**config.mk**
```make
export PLATFORM = asap7
export DESIGN_NAME = redmule_job_ctrl
export DESIGN_NICKNAME = d
export VERILOG_FILES = /design/src/rtl/redmule_job_ctrl.sv
export SDC_FILE = /design/constraint.sdc
export NUM_CORES = 1
export LEC_CHECK = 0
export BUFFER_PORTS_ARGS = -buffer_cell BUFx2_ASAP7_75t_R
export CAP_MARGIN = 20
export CORE_MARGIN = 2.5
export CORE_UTILIZATION = 40
export CORNER = TC
export CTS_BUF_LIST = BUFx4_ASAP7_75t_R
export CTS_CLUSTER_SIZE = 12
export DETAILED_ROUTE_END_ITERATION = 7
export PLACE_DENSITY = 0.62
export SLEW_MARGIN = 25
export SYNTH_ARGS = -nofsm -noshare
export SYNTH_HDL_FRONTEND = slang
export SYNTH_SLANG_ARGS = --single-unit
```
**constraint.sdc**
```tcl
# times in ps, capacitances in fF
create_clock -name clk_i -period 505 [get_ports clk_i]
set_input_delay 50.5 -clock clk_i [delete_from_list [all_inputs] [get_ports clk_i]]
set_output_delay 50.5 -clock clk_i [all_outputs]
set_load 0.5 [all_outputs]
```
**src/rtl/redmule_job_ctrl.sv**
```systemverilog
// Job controller for the matrix engine: a small FIFO of pending jobs feeding a
// five-state sequencer (IDLE, STARTING, COMPUTING, FINISHED, ABORT). The
// sequencer has a watchdog and raises done/error events to the core that
// offloaded the current job.
module redmule_job_ctrl #(
    parameter int N_CORES     = 8,
    parameter int QUEUE_DEPTH = 4,
    parameter int JOB_ID_W    = 8,
    parameter int TIMEOUT_W   = 16
) (
    input  logic                               clk_i,
    input  logic                               rst_i,
    input  logic                               clear_i,
    input  logic                               abort_i,
    input  logic                               job_valid_i,
    output logic                               job_ready_o,
    input  logic [JOB_ID_W-1:0]                job_id_i,
    input  logic [$clog2(N_CORES)-1:0]         job_core_i,
    input  logic                               tiler_valid_i,
    output logic                               tiler_setback_o,
    input  logic                               w_loaded_i,
    input  logic                               z_done_i,
    input  logic [TIMEOUT_W-1:0]               timeout_i,
    output logic                               busy_o,
    output logic                               first_load_o,
    output logic                               flush_o,
    output logic                               finished_o,
    output logic                               idle_o,
    output logic                               err_o,
    output logic [N_CORES-1:0][1:0]            evt_o,
    output logic [JOB_ID_W-1:0]                cur_job_id_o,
    output logic [$clog2(QUEUE_DEPTH+1)-1:0]   queue_count_o
);

    localparam int CORE_W = $clog2(N_CORES);
    localparam int PTR_W  = $clog2(QUEUE_DEPTH);
    localparam int CNT_W  = $clog2(QUEUE_DEPTH + 1);

    typedef enum logic [2:0] {
        ST_IDLE      = 3'd0,
        ST_STARTING  = 3'd1,
        ST_COMPUTING = 3'd2,
        ST_FINISHED  = 3'd3,
        ST_ABORT     = 3'd4
    } state_t;

    state_t              state_reg;
    logic [JOB_ID_W-1:0] id_mem   [QUEUE_DEPTH];
    logic [CORE_W-1:0]   core_mem [QUEUE_DEPTH];
    logic [PTR_W-1:0]    wr_ptr_reg;
    logic [PTR_W-1:0]    rd_ptr_reg;
    logic [CNT_W-1:0]    count_reg;
    logic [TIMEOUT_W-1:0] wd_reg;
    logic                err_reg;
    logic [JOB_ID_W-1:0] cur_id_reg;
    logic [CORE_W-1:0]   cur_core_reg;

    logic push;
    logic pop;
    logic wd_expired;

    // Ready depends only on occupancy: a full queue never accepts, even if it pops this cycle.
    assign job_ready_o = (count_reg < CNT_W'(QUEUE_DEPTH));
    // A clear or reset in the same cycle swallows any push or pop.
    assign push        = job_valid_i && job_ready_o && !clear_i && !rst_i;
    assign pop         = (state_reg == ST_IDLE) && (count_reg != '0) && tiler_valid_i
                         && !clear_i && !rst_i;
    assign tiler_setback_o = pop;
    assign wd_expired  = (timeout_i != '0) && (wd_reg == timeout_i - TIMEOUT_W'(1));

    // Queue storage: plain array written on push, no reset needed on the data.
    always_ff @(posedge clk_i) begin
        if (push) begin
            id_mem[wr_ptr_reg]   <= job_id_i;
            core_mem[wr_ptr_reg] <= job_core_i;
        end
    end

    // Queue pointers and occupancy; pointers wrap naturally at the power-of-two depth.
    always_ff @(posedge clk_i) begin
        if (rst_i || clear_i) begin
            wr_ptr_reg <= '0;
            rd_ptr_reg <= '0;
            count_reg  <= '0;
        end else begin
            if (push) begin
                wr_ptr_reg <= wr_ptr_reg + PTR_W'(1);
            end
            if (pop) begin
                rd_ptr_reg <= rd_ptr_reg + PTR_W'(1);
            end
            case ({push, pop})
                2'b10:   count_reg <= count_reg + CNT_W'(1);
                2'b01:   count_reg <= count_reg - CNT_W'(1);
                default: count_reg <= count_reg;
            endcase
        end
    end

    // Job sequencer with watchdog, sticky error flag and current-job latch.
    always_ff @(posedge clk_i) begin
        if (rst_i) begin
            state_reg    <= ST_IDLE;
            wd_reg       <= '0;
            err_reg      <= 1'b0;
            cur_id_reg   <= '0;
            cur_core_reg <= '0;
        end else if (clear_i) begin
            state_reg <= ST_IDLE;
            wd_reg    <= '0;
            err_reg   <= 1'b0;
        end else begin
            case (state_reg)
                ST_IDLE: begin
                    if (pop) begin
                        state_reg    <= ST_STARTING;
                        wd_reg       <= '0;
                        cur_id_reg   <= id_mem[rd_ptr_reg];
                        cur_core_reg <= core_mem[rd_ptr_reg];
                    end
                end
                ST_STARTING: begin
                    wd_reg <= wd_reg + TIMEOUT_W'(1);
                    // abort beats watchdog beats the first weight load
                    if (abort_i || wd_expired) begin
                        state_reg <= ST_ABORT;
                        err_reg   <= 1'b1;
                    end else if (w_loaded_i) begin
                        state_reg <= ST_COMPUTING;
                    end
                end
                ST_COMPUTING: begin
                    wd_reg <= wd_reg + TIMEOUT_W'(1);
                    // a job that completes in the same cycle as an abort still counts as done
                    if (z_done_i) begin
                        state_reg <= ST_FINISHED;
                    end else if (abort_i || wd_expired) begin
                        state_reg <= ST_ABORT;
                        err_reg   <= 1'b1;
                    end
                end
                ST_FINISHED: state_reg <= ST_IDLE;
                ST_ABORT:    state_reg <= ST_IDLE;
                default:     state_reg <= ST_IDLE;
            endcase
        end
    end

    assign busy_o        = (state_reg == ST_STARTING) || (state_reg == ST_COMPUTING);
    assign first_load_o  = (state_reg == ST_STARTING);
    assign flush_o       = (state_reg == ST_FINISHED) || (state_reg == ST_ABORT);
    assign finished_o    = (state_reg == ST_FINISHED);
    assign idle_o        = (state_reg == ST_IDLE) && (count_reg == '0);
    assign err_o         = err_reg;
    assign cur_job_id_o  = cur_id_reg;
    assign queue_count_o = count_reg;

    // Events go only to the core that owns the current job.
    generate
        for (genvar gi = 0; gi < N_CORES; gi++) begin : g_evt
            assign evt_o[gi][0] = (state_reg == ST_FINISHED) && (cur_core_reg == CORE_W'(gi));
            assign evt_o[gi][1] = (state_reg == ST_ABORT)    && (cur_core_reg == CORE_W'(gi));
        end
    endgenerate

endmodule

```
**asap7_excerpts/config.mk**
```make
# Some lines of asap7/config.mk
# The design's config.mk overrides what is set with ?=.
export DONT_USE_CELLS          = *x1p*_ASAP7* *xp*_ASAP7*
export DONT_USE_CELLS          += SDF* ICG*
export PLACE_DENSITY ?= 0.60
export MIN_ROUTING_LAYER       ?= M2
export MIN_CLK_ROUTING_LAYER   ?= M4
export MAX_ROUTING_LAYER       ?= M7
```
**asap7_excerpts/tech.lef**
```lef
# Some lines of asap7/lef/asap7_tech_1x_201209.lef
LAYER M1
  TYPE ROUTING ;
  DIRECTION VERTICAL ;
  PITCH 0.036 ;
  WIDTH 0.018 ;
END M1
LAYER M2
  TYPE ROUTING ;
  DIRECTION HORIZONTAL ;
  WIDTH 0.018 ;
  PITCH 0.045 0.036 ;
END M2
LAYER M3
  TYPE ROUTING ;
  DIRECTION VERTICAL ;
  PITCH 0.036 ;
  WIDTH 0.018 ;
END M3
LAYER M4
  TYPE ROUTING ;
  DIRECTION HORIZONTAL ;
  PITCH 0.048 ;
  WIDTH 0.024 ;
END M4
LAYER M5
  TYPE ROUTING ;
  DIRECTION VERTICAL ;
  PITCH 0.048 ;
  WIDTH 0.024 ;
END M5
LAYER M6
  TYPE ROUTING ;
  DIRECTION HORIZONTAL ;
  PITCH 0.064 ;
  WIDTH 0.032 ;
END M6
LAYER M7
  TYPE ROUTING ;
  DIRECTION VERTICAL ;
  PITCH 0.064 ;
  WIDTH 0.032 ;
  TYPE ROUTING ;
  DIRECTION VERTICAL ;
END M7
# Some lines of asap7/lef/asap7sc7p5t_28_R_1x_220121a.lef
SITE asap7sc7p5t
  CLASS CORE ;
  SIZE 0.054 BY 0.270 ;
END asap7sc7p5t
```
**asap7_excerpts/setRC.tcl**
```tcl
# Some lines of asap7/setRC.tcl
# kohm/um and fF/um, for estimates until the routed wires are extracted.
set_layer_rc -layer M2 -resistance 4.62311E-02 -capacitance 1.84542E-01
set_layer_rc -layer M3 -resistance 3.63251E-02 -capacitance 1.53955E-01
set_layer_rc -layer M4 -resistance 2.03083E-02 -capacitance 1.89434E-01
set_layer_rc -layer M5 -resistance 1.93005E-02 -capacitance 1.71593E-01
set_layer_rc -layer M6 -resistance 1.18619E-02 -capacitance 1.76146E-01
set_layer_rc -layer M7 -resistance 1.25311E-02 -capacitance 1.47030E-01
set_wire_rc -signal -resistance 3.23151E-02 -capacitance 1.73323E-01
set_wire_rc -clock -resistance 5.13971E-02 -capacitance 1.44549E-01
```
**asap7_excerpts/cells.lib**
```liberty
/* Parts of the Liberty data used for synthesis and timing (excerpt, values as in the source).
   Cells: for some kinds of gate, the type with the most instances after synthesis of the first run.
   Some cells of the worst setup path after synthesis of the first run are included. Delay tables
   are given for some arcs of that path. Where several tables fit an arc's edges, the slowest sets
   its delay; tables that set no delay on this path are left out. Units and nominal conditions, the
   same in each file, are given once. Everything else is left out. */
/* asap7/lib/NLDM/asap7sc7p5t_INVBUF_RVT_TT_nldm_220122.lib.gz */
library (asap7sc7p5t_INVBUF_RVT_TT_nldm_211120) {
  delay_model : table_lookup;
  capacitive_load_unit (1,ff);
  leakage_power_unit : "1pW";
  time_unit : "1ps";
  voltage_unit : "1V";
  nom_temperature : 25;
  nom_voltage : 0.7;
  operating_conditions (PVT_0P7V_25C) {
    process : 1;
    temperature : 25;
    voltage : 0.7;
  }
  cell (INVx1_ASAP7_75t_R) {
    area : 0.04374;
    leakage_power () {
      value : 51.1588;
    }
    pin (Y) {
      direction : output;
      function : "!A";
      max_capacitance : 46.08;
    }
    pin (A) {
      direction : input;
      capacitance : 0.619928;
    }
  }
}
/* asap7/lib/NLDM/asap7sc7p5t_OA_RVT_TT_nldm_211120.lib.gz */
library (asap7sc7p5t_OA_RVT_TT_nldm_211120) {
  lu_table_template (delay_template_7x7_x1) {
    variable_1 : input_net_transition;
    variable_2 : total_output_net_capacitance;
  }
  cell (OA211x2_ASAP7_75t_R) {
    area : 0.11664;
    pin (Y) {
      direction : output;
      function : "(A1 * B * C) + (A2 * B * C)";
      max_capacitance : 92.16;
      timing () {
        related_pin : "B";
        timing_sense : positive_unate;
        timing_type : combinational;
        when : "(A1 * !A2 * C)";
        cell_rise (delay_template_7x7_x1) {
          index_1 ("5, 10, 20, 40, 80, 160, 320");
          index_2 ("1.44, 2.88, 5.76, 11.52, 23.04, 46.08, 92.16");
          values ( \
            "26.8818, 31.0281, 37.9467, 50.1632, 73.3095, 118.95, 209.947", \
            "28.1596, 32.3016, 39.224, 51.4423, 74.5994, 120.24, 211.237", \
            "30.5514, 34.6914, 41.607, 53.8302, 76.9886, 122.632, 213.629", \
            "35.2752, 39.3389, 46.2939, 58.5393, 81.6918, 127.335, 218.341", \
            "41.9264, 46.1961, 53.2508, 65.6439, 88.9359, 134.556, 225.561", \
            "51.2386, 55.7007, 62.8966, 75.3575, 98.6888, 144.629, 235.633", \
            "61.6495, 66.6284, 74.2375, 86.9493, 110.284, 155.894, 247.075" \
          );
        }
      }
    }
    pin (A1) {
      direction : input;
      capacitance : 0.488092;
    }
    pin (A2) {
      direction : input;
      capacitance : 0.516908;
    }
    pin (B) {
      direction : input;
      capacitance : 0.393812;
    }
    pin (C) {
      direction : input;
      capacitance : 0.404454;
    }
  }
  cell (OA21x2_ASAP7_75t_R) {
    area : 0.10206;
    leakage_power () {
      value : 177.822;
    }
    pin (Y) {
      direction : output;
      function : "(A1 * B) + (A2 * B)";
      max_capacitance : 92.16;
    }
    pin (A1) {
      direction : input;
      capacitance : 0.554684;
    }
    pin (A2) {
      direction : input;
      capacitance : 0.584891;
    }
    pin (B) {
      direction : input;
      capacitance : 0.572654;
    }
  }
}
/* asap7/lib/NLDM/asap7sc7p5t_SEQ_RVT_TT_nldm_220123.lib */
library (asap7sc7p5t_SEQ_RVT_TT_nldm_220123) {
  cell (DFFHQNx1_ASAP7_75t_R) {
    area : 0.2916;
    leakage_power () {
      value : 229.737;
    }
    pin (QN) {
      direction : output;
      function : "IQN";
      max_capacitance : 46.08;
    }
    pin (CLK) {
      direction : input;
      capacitance : 0.474736;
    }
    pin (D) {
      direction : input;
      capacitance : 0.558822;
    }
    ff (IQN,IQNN) {
      clocked_on : "CLK";
      next_state : "!D";
    }
  }
}
/* asap7/lib/NLDM/asap7sc7p5t_SIMPLE_RVT_TT_nldm_211120.lib.gz */
library (asap7sc7p5t_SIMPLE_RVT_TT_nldm_211120) {
  lu_table_template (delay_template_7x7_x1) {
    variable_1 : input_net_transition;
    variable_2 : total_output_net_capacitance;
  }
  cell (NAND2x1_ASAP7_75t_R) {
    area : 0.08748;
    leakage_power () {
      value : 91.2355;
    }
    pin (Y) {
      direction : output;
      function : "(!A) + (!B)";
      max_capacitance : 46.08;
    }
    pin (A) {
      direction : input;
      capacitance : 0.990183;
    }
    pin (B) {
      direction : input;
      capacitance : 0.990331;
    }
  }
  cell (XOR2x2_ASAP7_75t_R) {
    area : 0.16038;
    pin (Y) {
      direction : output;
      function : "(A * !B) + (!A * B)";
      max_capacitance : 92.16;
      timing () {
        related_pin : "B";
        timing_sense : negative_unate;
        timing_type : combinational;
        when : "A";
        cell_rise (delay_template_7x7_x1) {
          index_1 ("5, 10, 20, 40, 80, 160, 320");
          index_2 ("1.44, 2.88, 5.76, 11.52, 23.04, 46.08, 92.16");
          values ( \
            "32.5345, 36.3248, 42.84, 54.7157, 77.7193, 123.356, 214.509", \
            "34.2749, 38.0655, 44.5554, 56.4433, 79.4343, 125.095, 216.234", \
            "37.7394, 41.5295, 48.0387, 59.902, 82.9035, 128.555, 219.702", \
            "43.6157, 47.4716, 53.9766, 65.8144, 88.7999, 134.452, 225.6", \
            "52.0016, 55.7896, 62.2897, 74.1808, 97.1982, 142.854, 233.986", \
            "63.9462, 67.7605, 74.2719, 86.1931, 109.219, 154.952, 246.014", \
            "81.2097, 85.0174, 91.5746, 103.507, 126.559, 172.199, 263.328" \
          );
        }
      }
    }
    pin (A) {
      direction : input;
      capacitance : 0.920837;
    }
    pin (B) {
      direction : input;
      capacitance : 0.972031;
    }
  }
}
```
The excerpt's cells in the synthesized netlist of the first run
{ "synth_cells_by_type": {"columns": ["cell", "count", "total_area_um2"], "rows": [
  ["DFFHQNx1", 82, 23.911],
  ["NAND2x1", 79, 6.911],
  ["INVx1", 47, 2.056],
  ["OA21x2", 44, 4.491],
  ["OA211x2", 19, 2.216],
  ["XOR2x2", 5, 0.802],
  ["types not in the excerpt (22)", 223, 22.307],
  ["total", 499, 62.694]
]} }

Cell delays on the worst setup path before layout of the first run
OpenSTA, ideal clock, no wires.
{ "synth_path_start": {"path_kind": "reg-to-reg", "launch_clk_at_ps": 0.0} }
{ "synth_path_arcs": {"columns": ["cell", "pins", "edges", "input_slew_ps", "load_fF", "arc_delay_ps"], "rows": [
  ["DFFHQNx1", "CLK -> QN", "rise -> rise", 0.0, 3.64, 61.5],
  ["AND3x1", "C -> Y", "rise -> rise", 43.4, 1.94, 35.4],
  ["OA211x2", "B -> Y", "rise -> rise", 23.5, 3.11, 36.1],
  ["NAND2x1", "B -> Y", "rise -> fall", 21.6, 2.27, 16.2],
  ["INVx1", "A -> Y", "fall -> rise", 20.0, 4.82, 28.8],
  ["NOR2x1", "A -> Y", "rise -> fall", 45.2, 5.30, 37.8],
  ["OR3x1", "B -> Y", "fall -> fall", 46.4, 2.60, 45.1],
  ["OR3x1", "C -> Y", "fall -> fall", 24.9, 1.51, 35.9],
  ["XOR2x2", "B -> Y", "fall -> rise", 18.0, 0.53, 34.6],
  ["AND2x2", "B -> Y", "rise -> rise", 9.1, 0.56, 18.5]
]} }
{ "synth_capture": {"t_arrival_ps": 349.9, "t_required_ps": 487.7, "slack_ps": 137.8} }

==> impl_metrics.env, run 1 <==
export IMPL_ir_drop_v=0.001277
export IMPL_core_um2=151.6
export IMPL_wl_m3_um=571
export IMPL_antenna_cells=0
export IMPL_cts_resized_gates=0
export IMPL_min_period_ps=398.8
export IMPL_place_congestion=0.5498
export IMPL_pin_count=70
export IMPL_wl_m4_um=120
export IMPL_drt_initial_drc_count=93
export IMPL_wl_m2_um=561
export IMPL_grt_usage_pct=5.192
export IMPL_yosysSeqAreaShare_pct=38.14
export IMPL_ant_nets=0
export IMPL_final_cells=652
export IMPL_drc=0
export IMPL_cts_buffer_depth=2
export IMPL_cts_htree_levels=3
export IMPL_n_fill_cell=775
export IMPL_synth_flop_cell="DFFHQNx1"
export IMPL_yosysWarnings=1
export IMPL_critical_path_arrival_ps=348
export IMPL_root_buffer="BUFx4"
export IMPL_max_freq_ghz=2.508
export IMPL_die_area_um2=306.9
export IMPL_die_w_um=17.52
export IMPL_slew_viol_final=0
export IMPL_synthTopCellsByCount="82 x DFFHQNx1, 79 x NAND2x1, 47 x INVx1"
export IMPL_finClkSkew_ps=4.652
export IMPL_hold_class="in2reg"
export IMPL_largest_reg_flops=32
export IMPL_clock_latency_ps=65
export IMPL_hold_violations=0
export IMPL_crit_type="reg2out"
export IMPL_synth_cells=499
export IMPL_postCtsHoldBufs=0
export IMPL_initial_core_util_pct=41.37
export IMPL_status="completed"
export IMPL_routed_wl_um=1305
export IMPL_postPlaceCellArea_um2=69.15
export IMPL_cap_violations=0
export IMPL_vias=4338
export IMPL_cp_cell_sequence="AND3x1 > OA211x2 > NAND2x1 > BUFx3 > INVx1 > BUFx3 > BUFx2"
export IMPL_yosys_top_cells_area="DFFHQNx1 38%, NAND2x1 11%, OA21x2 7.2%"
export IMPL_holdWs_ps=9.405
export IMPL_r2r_start="state_reg[1]"
export IMPL_cts_setup_buffers=0
export IMPL_crit_family="buffers and inverters"
export IMPL_leakage_nw=65.44
export IMPL_start_kind="flip-flop"
export IMPL_async_reset_ff_share_pct=0
export IMPL_port_buffer_count=69
export IMPL_crit_slowest_cell="DFFHQNx1"
export IMPL_wire_per_inst_um=2.002
export IMPL_power_density_mw_per_mm2=5217
export IMPL_stdcell_area_um2=70.35
export IMPL_synth_top_area_cell="DFFHQNx1"
export IMPL_crit_path_end_kind="primary output"
export IMPL_yosysUniqueCellTypes=28
export IMPL_routed_top_layer="M5"
export IMPL_finalNetCount=595
export IMPL_cp_max_fo=16
export IMPL_yosysMostFrequentCell="DFFHQNx1"
export IMPL_drive_above_1_share_pct=36.48
export IMPL_avgSynthCellArea_um2=0.1256
export IMPL_clk_pin_slew_ps=25
export IMPL_row_count=45
export IMPL_place_inst=639
export IMPL_cts_tree="done"
export IMPL_drt_pass1_iterations=4
export IMPL_setup_viol=0
export IMPL_grt_max_degree=24
export IMPL_cp_num_buf_inv=4
export IMPL_tightest_slew_ps=216.6
export IMPL_rsz0062_at_grt="false"
export IMPL_grt_first_pass_wirelength_um=2058
export IMPL_synth_top_area_share_pct=38.14
export IMPL_cp_common_cell="BUFx3"
export IMPL_cts_sinks=82
export IMPL_synthesis_nets=534
export IMPL_dp_hpwl_um=977.1
export IMPL_startpoint="state_reg[1]"
export IMPL_final_core_util_pct=46.42
export IMPL_syn_cell_area_um2=62.69
export IMPL_post_route_period_util_pct=78.96
export IMPL_min_from="job_id_i[7]"
export IMPL_cts_buffers=9
export IMPL_required_ps=455
export IMPL_grt_pass1_vias=4093
export IMPL_via_per_inst=6.653
export IMPL_grt_overflow=0
export IMPL_max_stage_delay_ps=71
export IMPL_setup_tns_ps=0
export IMPL_die_h_um=17.52
export IMPL_area_growth_pct=12.21
export IMPL_synth_seq_cells=82
export IMPL_slew_headroom_pct=32.31
[logic make-up (layout without fill, tap and decap cells)]
group / count (synthesis) / count (layout) / synth area share (%)
AOI/OAI and AO/OA: 109 / 109 / 18.84
xor gates and xnor gates: 25 / 25 / 6.442
buffers and inverters: 72 / 135 / 6.209
DFF: 82 / 82 / 38.14
and+or+nand+nor: 211 / 211 / 30.37
[power by group]
group	leakage (nW)	switching, mW	total [mW]	internal [mW]
clock	1.36	0.0621	0.0970	0.0349
combinational	46.1	0.0205	0.0495	0.0290
sequential	18.0	0.00974	0.220	0.211
[worst reg2reg max path: stages, from the launching register on]
cell and delay [ps]:
DFFHQNx1 72, AND3x1 39, OA211x2 39, NAND2x1 12, BUFx3 30, INVx1 21, NOR2x1 34, OR3x1 49
OR3x1 37, XOR2x2 36, AND2x2 19
[through the flow]
stage          total power, mW  setup slack [ps]
2_1_floorplan           0.2673             137.8
6_report                0.3670             106.2
5_1_grt                 0.3789             87.07
3_3_place_gp            0.2775             111.4
4_1_cts                 0.3701             103.9
3_5_place_dp            0.2780             106.4
[routing by layer]
metal,GRT usage (%),vias to the layer above
M7,0,-
M6,0,0
M5,1.661,0
M4,2.756,46
M3,9.343,181
M2,11.67,2305
M1,-,1806
[cell usage in the layout, fill, tap and decap left out, types with 5 or more instances in the layout]
cell	instances
BUFx2	69
OA21x2	44
AND2x2	17
OR4x1	8
BUFx4	9
OA211x2	19
AND4x1	16
XOR2x2	5
NOR2x1	20
OAI21x1	7
AND3x1	32
INVx1	47
OR3x1	22
OR5x1	5
XNOR2x2	18
NAND2x1	79
DFFHQNx1	82
OR2x2	9
AO21x1	28
[path summary, 6_finish.rpt]
kind / to / cells past startpoint / slack (ps)
hold / removal: id_mem[0][7] / 2 / 9
setup / recovery: tiler_setback_o / 7 / 106
setup reg to reg: wd_reg[10] / 10 / 110
hold reg to reg: err_o / 1 / 58
[area by class of cell]
type / instances / area, um^2 / area share, %
tap: 90 / 2.624 / 3.731
inverter: 47 / 2.056 / 2.922
timing repair buffer: 75 / 5.672 / 8.062
sequential: 82 / 23.91 / 33.99
clock inverter: 4 / 0.2770 / 0.3938
clock buffer: 9 / 0.9185 / 1.306
multi-input combinational: 345 / 34.89 / 49.60
Power figures use the tool's default switching activity.
==> inputs of run 2 (changes only) <==
--- a/config.mk
+++ b/config.mk
@@ -13,7 +13,7 @@
 export CTS_BUF_LIST = BUFx4_ASAP7_75t_R
 export CTS_CLUSTER_SIZE = 12
 export DETAILED_ROUTE_END_ITERATION = 7
-export PLACE_DENSITY = 0.62
+export PLACE_DENSITY = 0.64
 export SLEW_MARGIN = 25
 export SYNTH_ARGS = -nofsm -noshare
 export SYNTH_HDL_FRONTEND = slang
==> constraint.sdc (replaced) <==
# times in ps, capacitances in fF
create_clock -name clk_i -period 340 [get_ports clk_i]
set_input_delay 34 -clock clk_i [delete_from_list [all_inputs] [get_ports clk_i]]
set_output_delay 34 -clock clk_i [all_outputs]
set_load 0.5 [all_outputs]
==> impl_metrics.env, run 2 (synthesis gave the netlist of run 1 again) <==
export IMPL_min_from="job_id_i[2]"
export IMPL_port_buffer_count=69
export IMPL_ant_nets=0
export IMPL_die_area_um2=306.9
export IMPL_cts_buffer_depth=2
export IMPL_area_growth_pct=20.35
export IMPL_pin_count=70
export IMPL_row_count=45
export IMPL_drive_above_1_share_pct=43.00
export IMPL_n_fill_cell=821
export IMPL_die_h_um=17.52
export IMPL_cts_buffers=9
export IMPL_hold_violations=0
export IMPL_clock_latency_ps=65
export IMPL_status="complete, but fails checks"
export IMPL_root_buffer="BUFx4"
export IMPL_dp_slack_ps=-29.37
export IMPL_crit_path_end_kind="flip-flop"
export IMPL_via_per_inst=6.533
export IMPL_wire_per_inst_um=1.859
export IMPL_clk_pin_slew_ps=26
export IMPL_layout_common_cells="82 x DFFHQNx1, 80 x BUFx2, 79 x NAND2x1"
export IMPL_drc=0
export IMPL_power_mw=0.5658
export IMPL_cap_violations=0
export IMPL_cts_sinks=82
export IMPL_finClkSkew_ps=3.925
export IMPL_violations="negative setup slack"
export IMPL_r2r_start="wd_reg[1]"
export IMPL_grt_max_degree=24
export IMPL_dp_hpwl_um=994.9
export IMPL_routed_wl_um=1322
export IMPL_regArea_um2=23.91
export IMPL_vias=4645
export IMPL_power_density_mw_per_mm2=7499
export IMPL_post_route_period_util_pct=101.5
export IMPL_ir_drop_v=0.002302
export IMPL_hold_class="in2reg"
export IMPL_drt_initial_drc_count=80
export IMPL_grt_pass1_vias=4348
export IMPL_cp_cell_sequence="OR4x1 > AND2x2 > OR5x1 > OR4x1 > OR5x1 > OA31x2 > AO21x1 > AOI221x1"
export IMPL_critical_path_arrival_ps=398
export IMPL_multi_input_comb_area_um2=34.96
export IMPL_antenna_cells=0
export IMPL_drt_pass1_iterations=2
export IMPL_initial_core_util_pct=41.37
export IMPL_setup_viol=5
export IMPL_required_ps=393
export IMPL_rsz0062_at_grt="true"
export IMPL_die_w_um=17.52
export IMPL_start_kind="flip-flop"
export IMPL_grt_overflow=0
export IMPL_final_common_cell="DFFHQNx1"
export IMPL_max_freq_ghz=2.899
export IMPL_min_period_ps=345.0
export IMPL_cts_htree_levels=3
export IMPL_core_um2=151.6
export IMPL_grt_first_pass_wirelength_um=2081
export IMPL_fin_ws_ps=-4.958
export IMPL_max_stage_delay_ps=69
export IMPL_grt_usage_pct=5.197
export IMPL_crit_slowest_cell="DFFHQNx1"
export IMPL_startpoint="wd_reg[1]"
export IMPL_leakage_nw=74.69
export IMPL_slew_headroom_pct=71.08
export IMPL_place_congestion=0.5625
export IMPL_cp_max_fo=5
export IMPL_crit_type="reg2reg"
export IMPL_cts_tree="done"
export IMPL_largest_reg_flops=32
export IMPL_slew_viol_final=0
export IMPL_tightest_slew_ps=92.55
export IMPL_finalNetCount=652
==> run 2: final timing paths <==
kind	endpoint	slack (ps)	cells past startpoint
hold / removal	id_mem[0][2]	9	3
setup / recovery	state_reg[1]	-5	8
setup reg to reg	state_reg[1]	-5	8
hold reg to reg	err_o	53	1
==> run 2: cell type report <==
class	instances	area share [%]
clock buffer	10	1.353
inverter	47	2.744
multi-input combinational	345	46.34
tap	90	3.478
sequential	82	31.69
timing repair buffer	132	13.87
clock inverter	5	0.5217
==> run 2: power by group <==
| part | internal (mW) | switching, mW | leakage, nW |
|---|---|---|---|
| Clock | 0.0592 | 0.0987 | 1.63 |
| Sequential | 0.313 | 0.0143 | 18.0 |
| Combinational | 0.0484 | 0.0322 | 55.1 |
| Total | 0.421 | 0.145 | 74.7 |
==> run 2: metrics by stage <==
step	TNS [ps]	instance area, um^2	utilization, %	hold slack [ps]	std cells
global route	-49.60	75.45	49.78	4.697	711
floorplan	-4.945	62.77	-	42.20	499
CTS	-9.871	75.15	49.58	6.663	708
detailed placement	-118.9	72.49	47.83	53.90	677
global placement	-92.02	72.49	47.83	53.75	677
finish	-17.87	75.45	49.78	9.032	711
==> run 2: layer usage <==
metal	GRT usage [%]	wire [um]	part of all wire [%]
M6	0	0	0
M2	11.71	557	42
M5	1.371	46	3.5
M4	2.615	134	10
M3	9.656	585	44
M7	0	0	0
==> run 2: critical path, delay by kind of cell, from the launching register on <==
family,cells,cell delay (ps)
and+or+nand+nor,5,186
AOI/OAI and AO/OA,3,77
DFF,1,69
==> run 2: repair_timing <==
action                                  in CTS  in global routing
endpoints found under the setup margin       7                  8
pin swaps                                    5                  4
hold buffers                                11                  0
endpoints found under the hold margin       44                  0
setup buffers                                5                  3
gates resized for setup                      0                  2
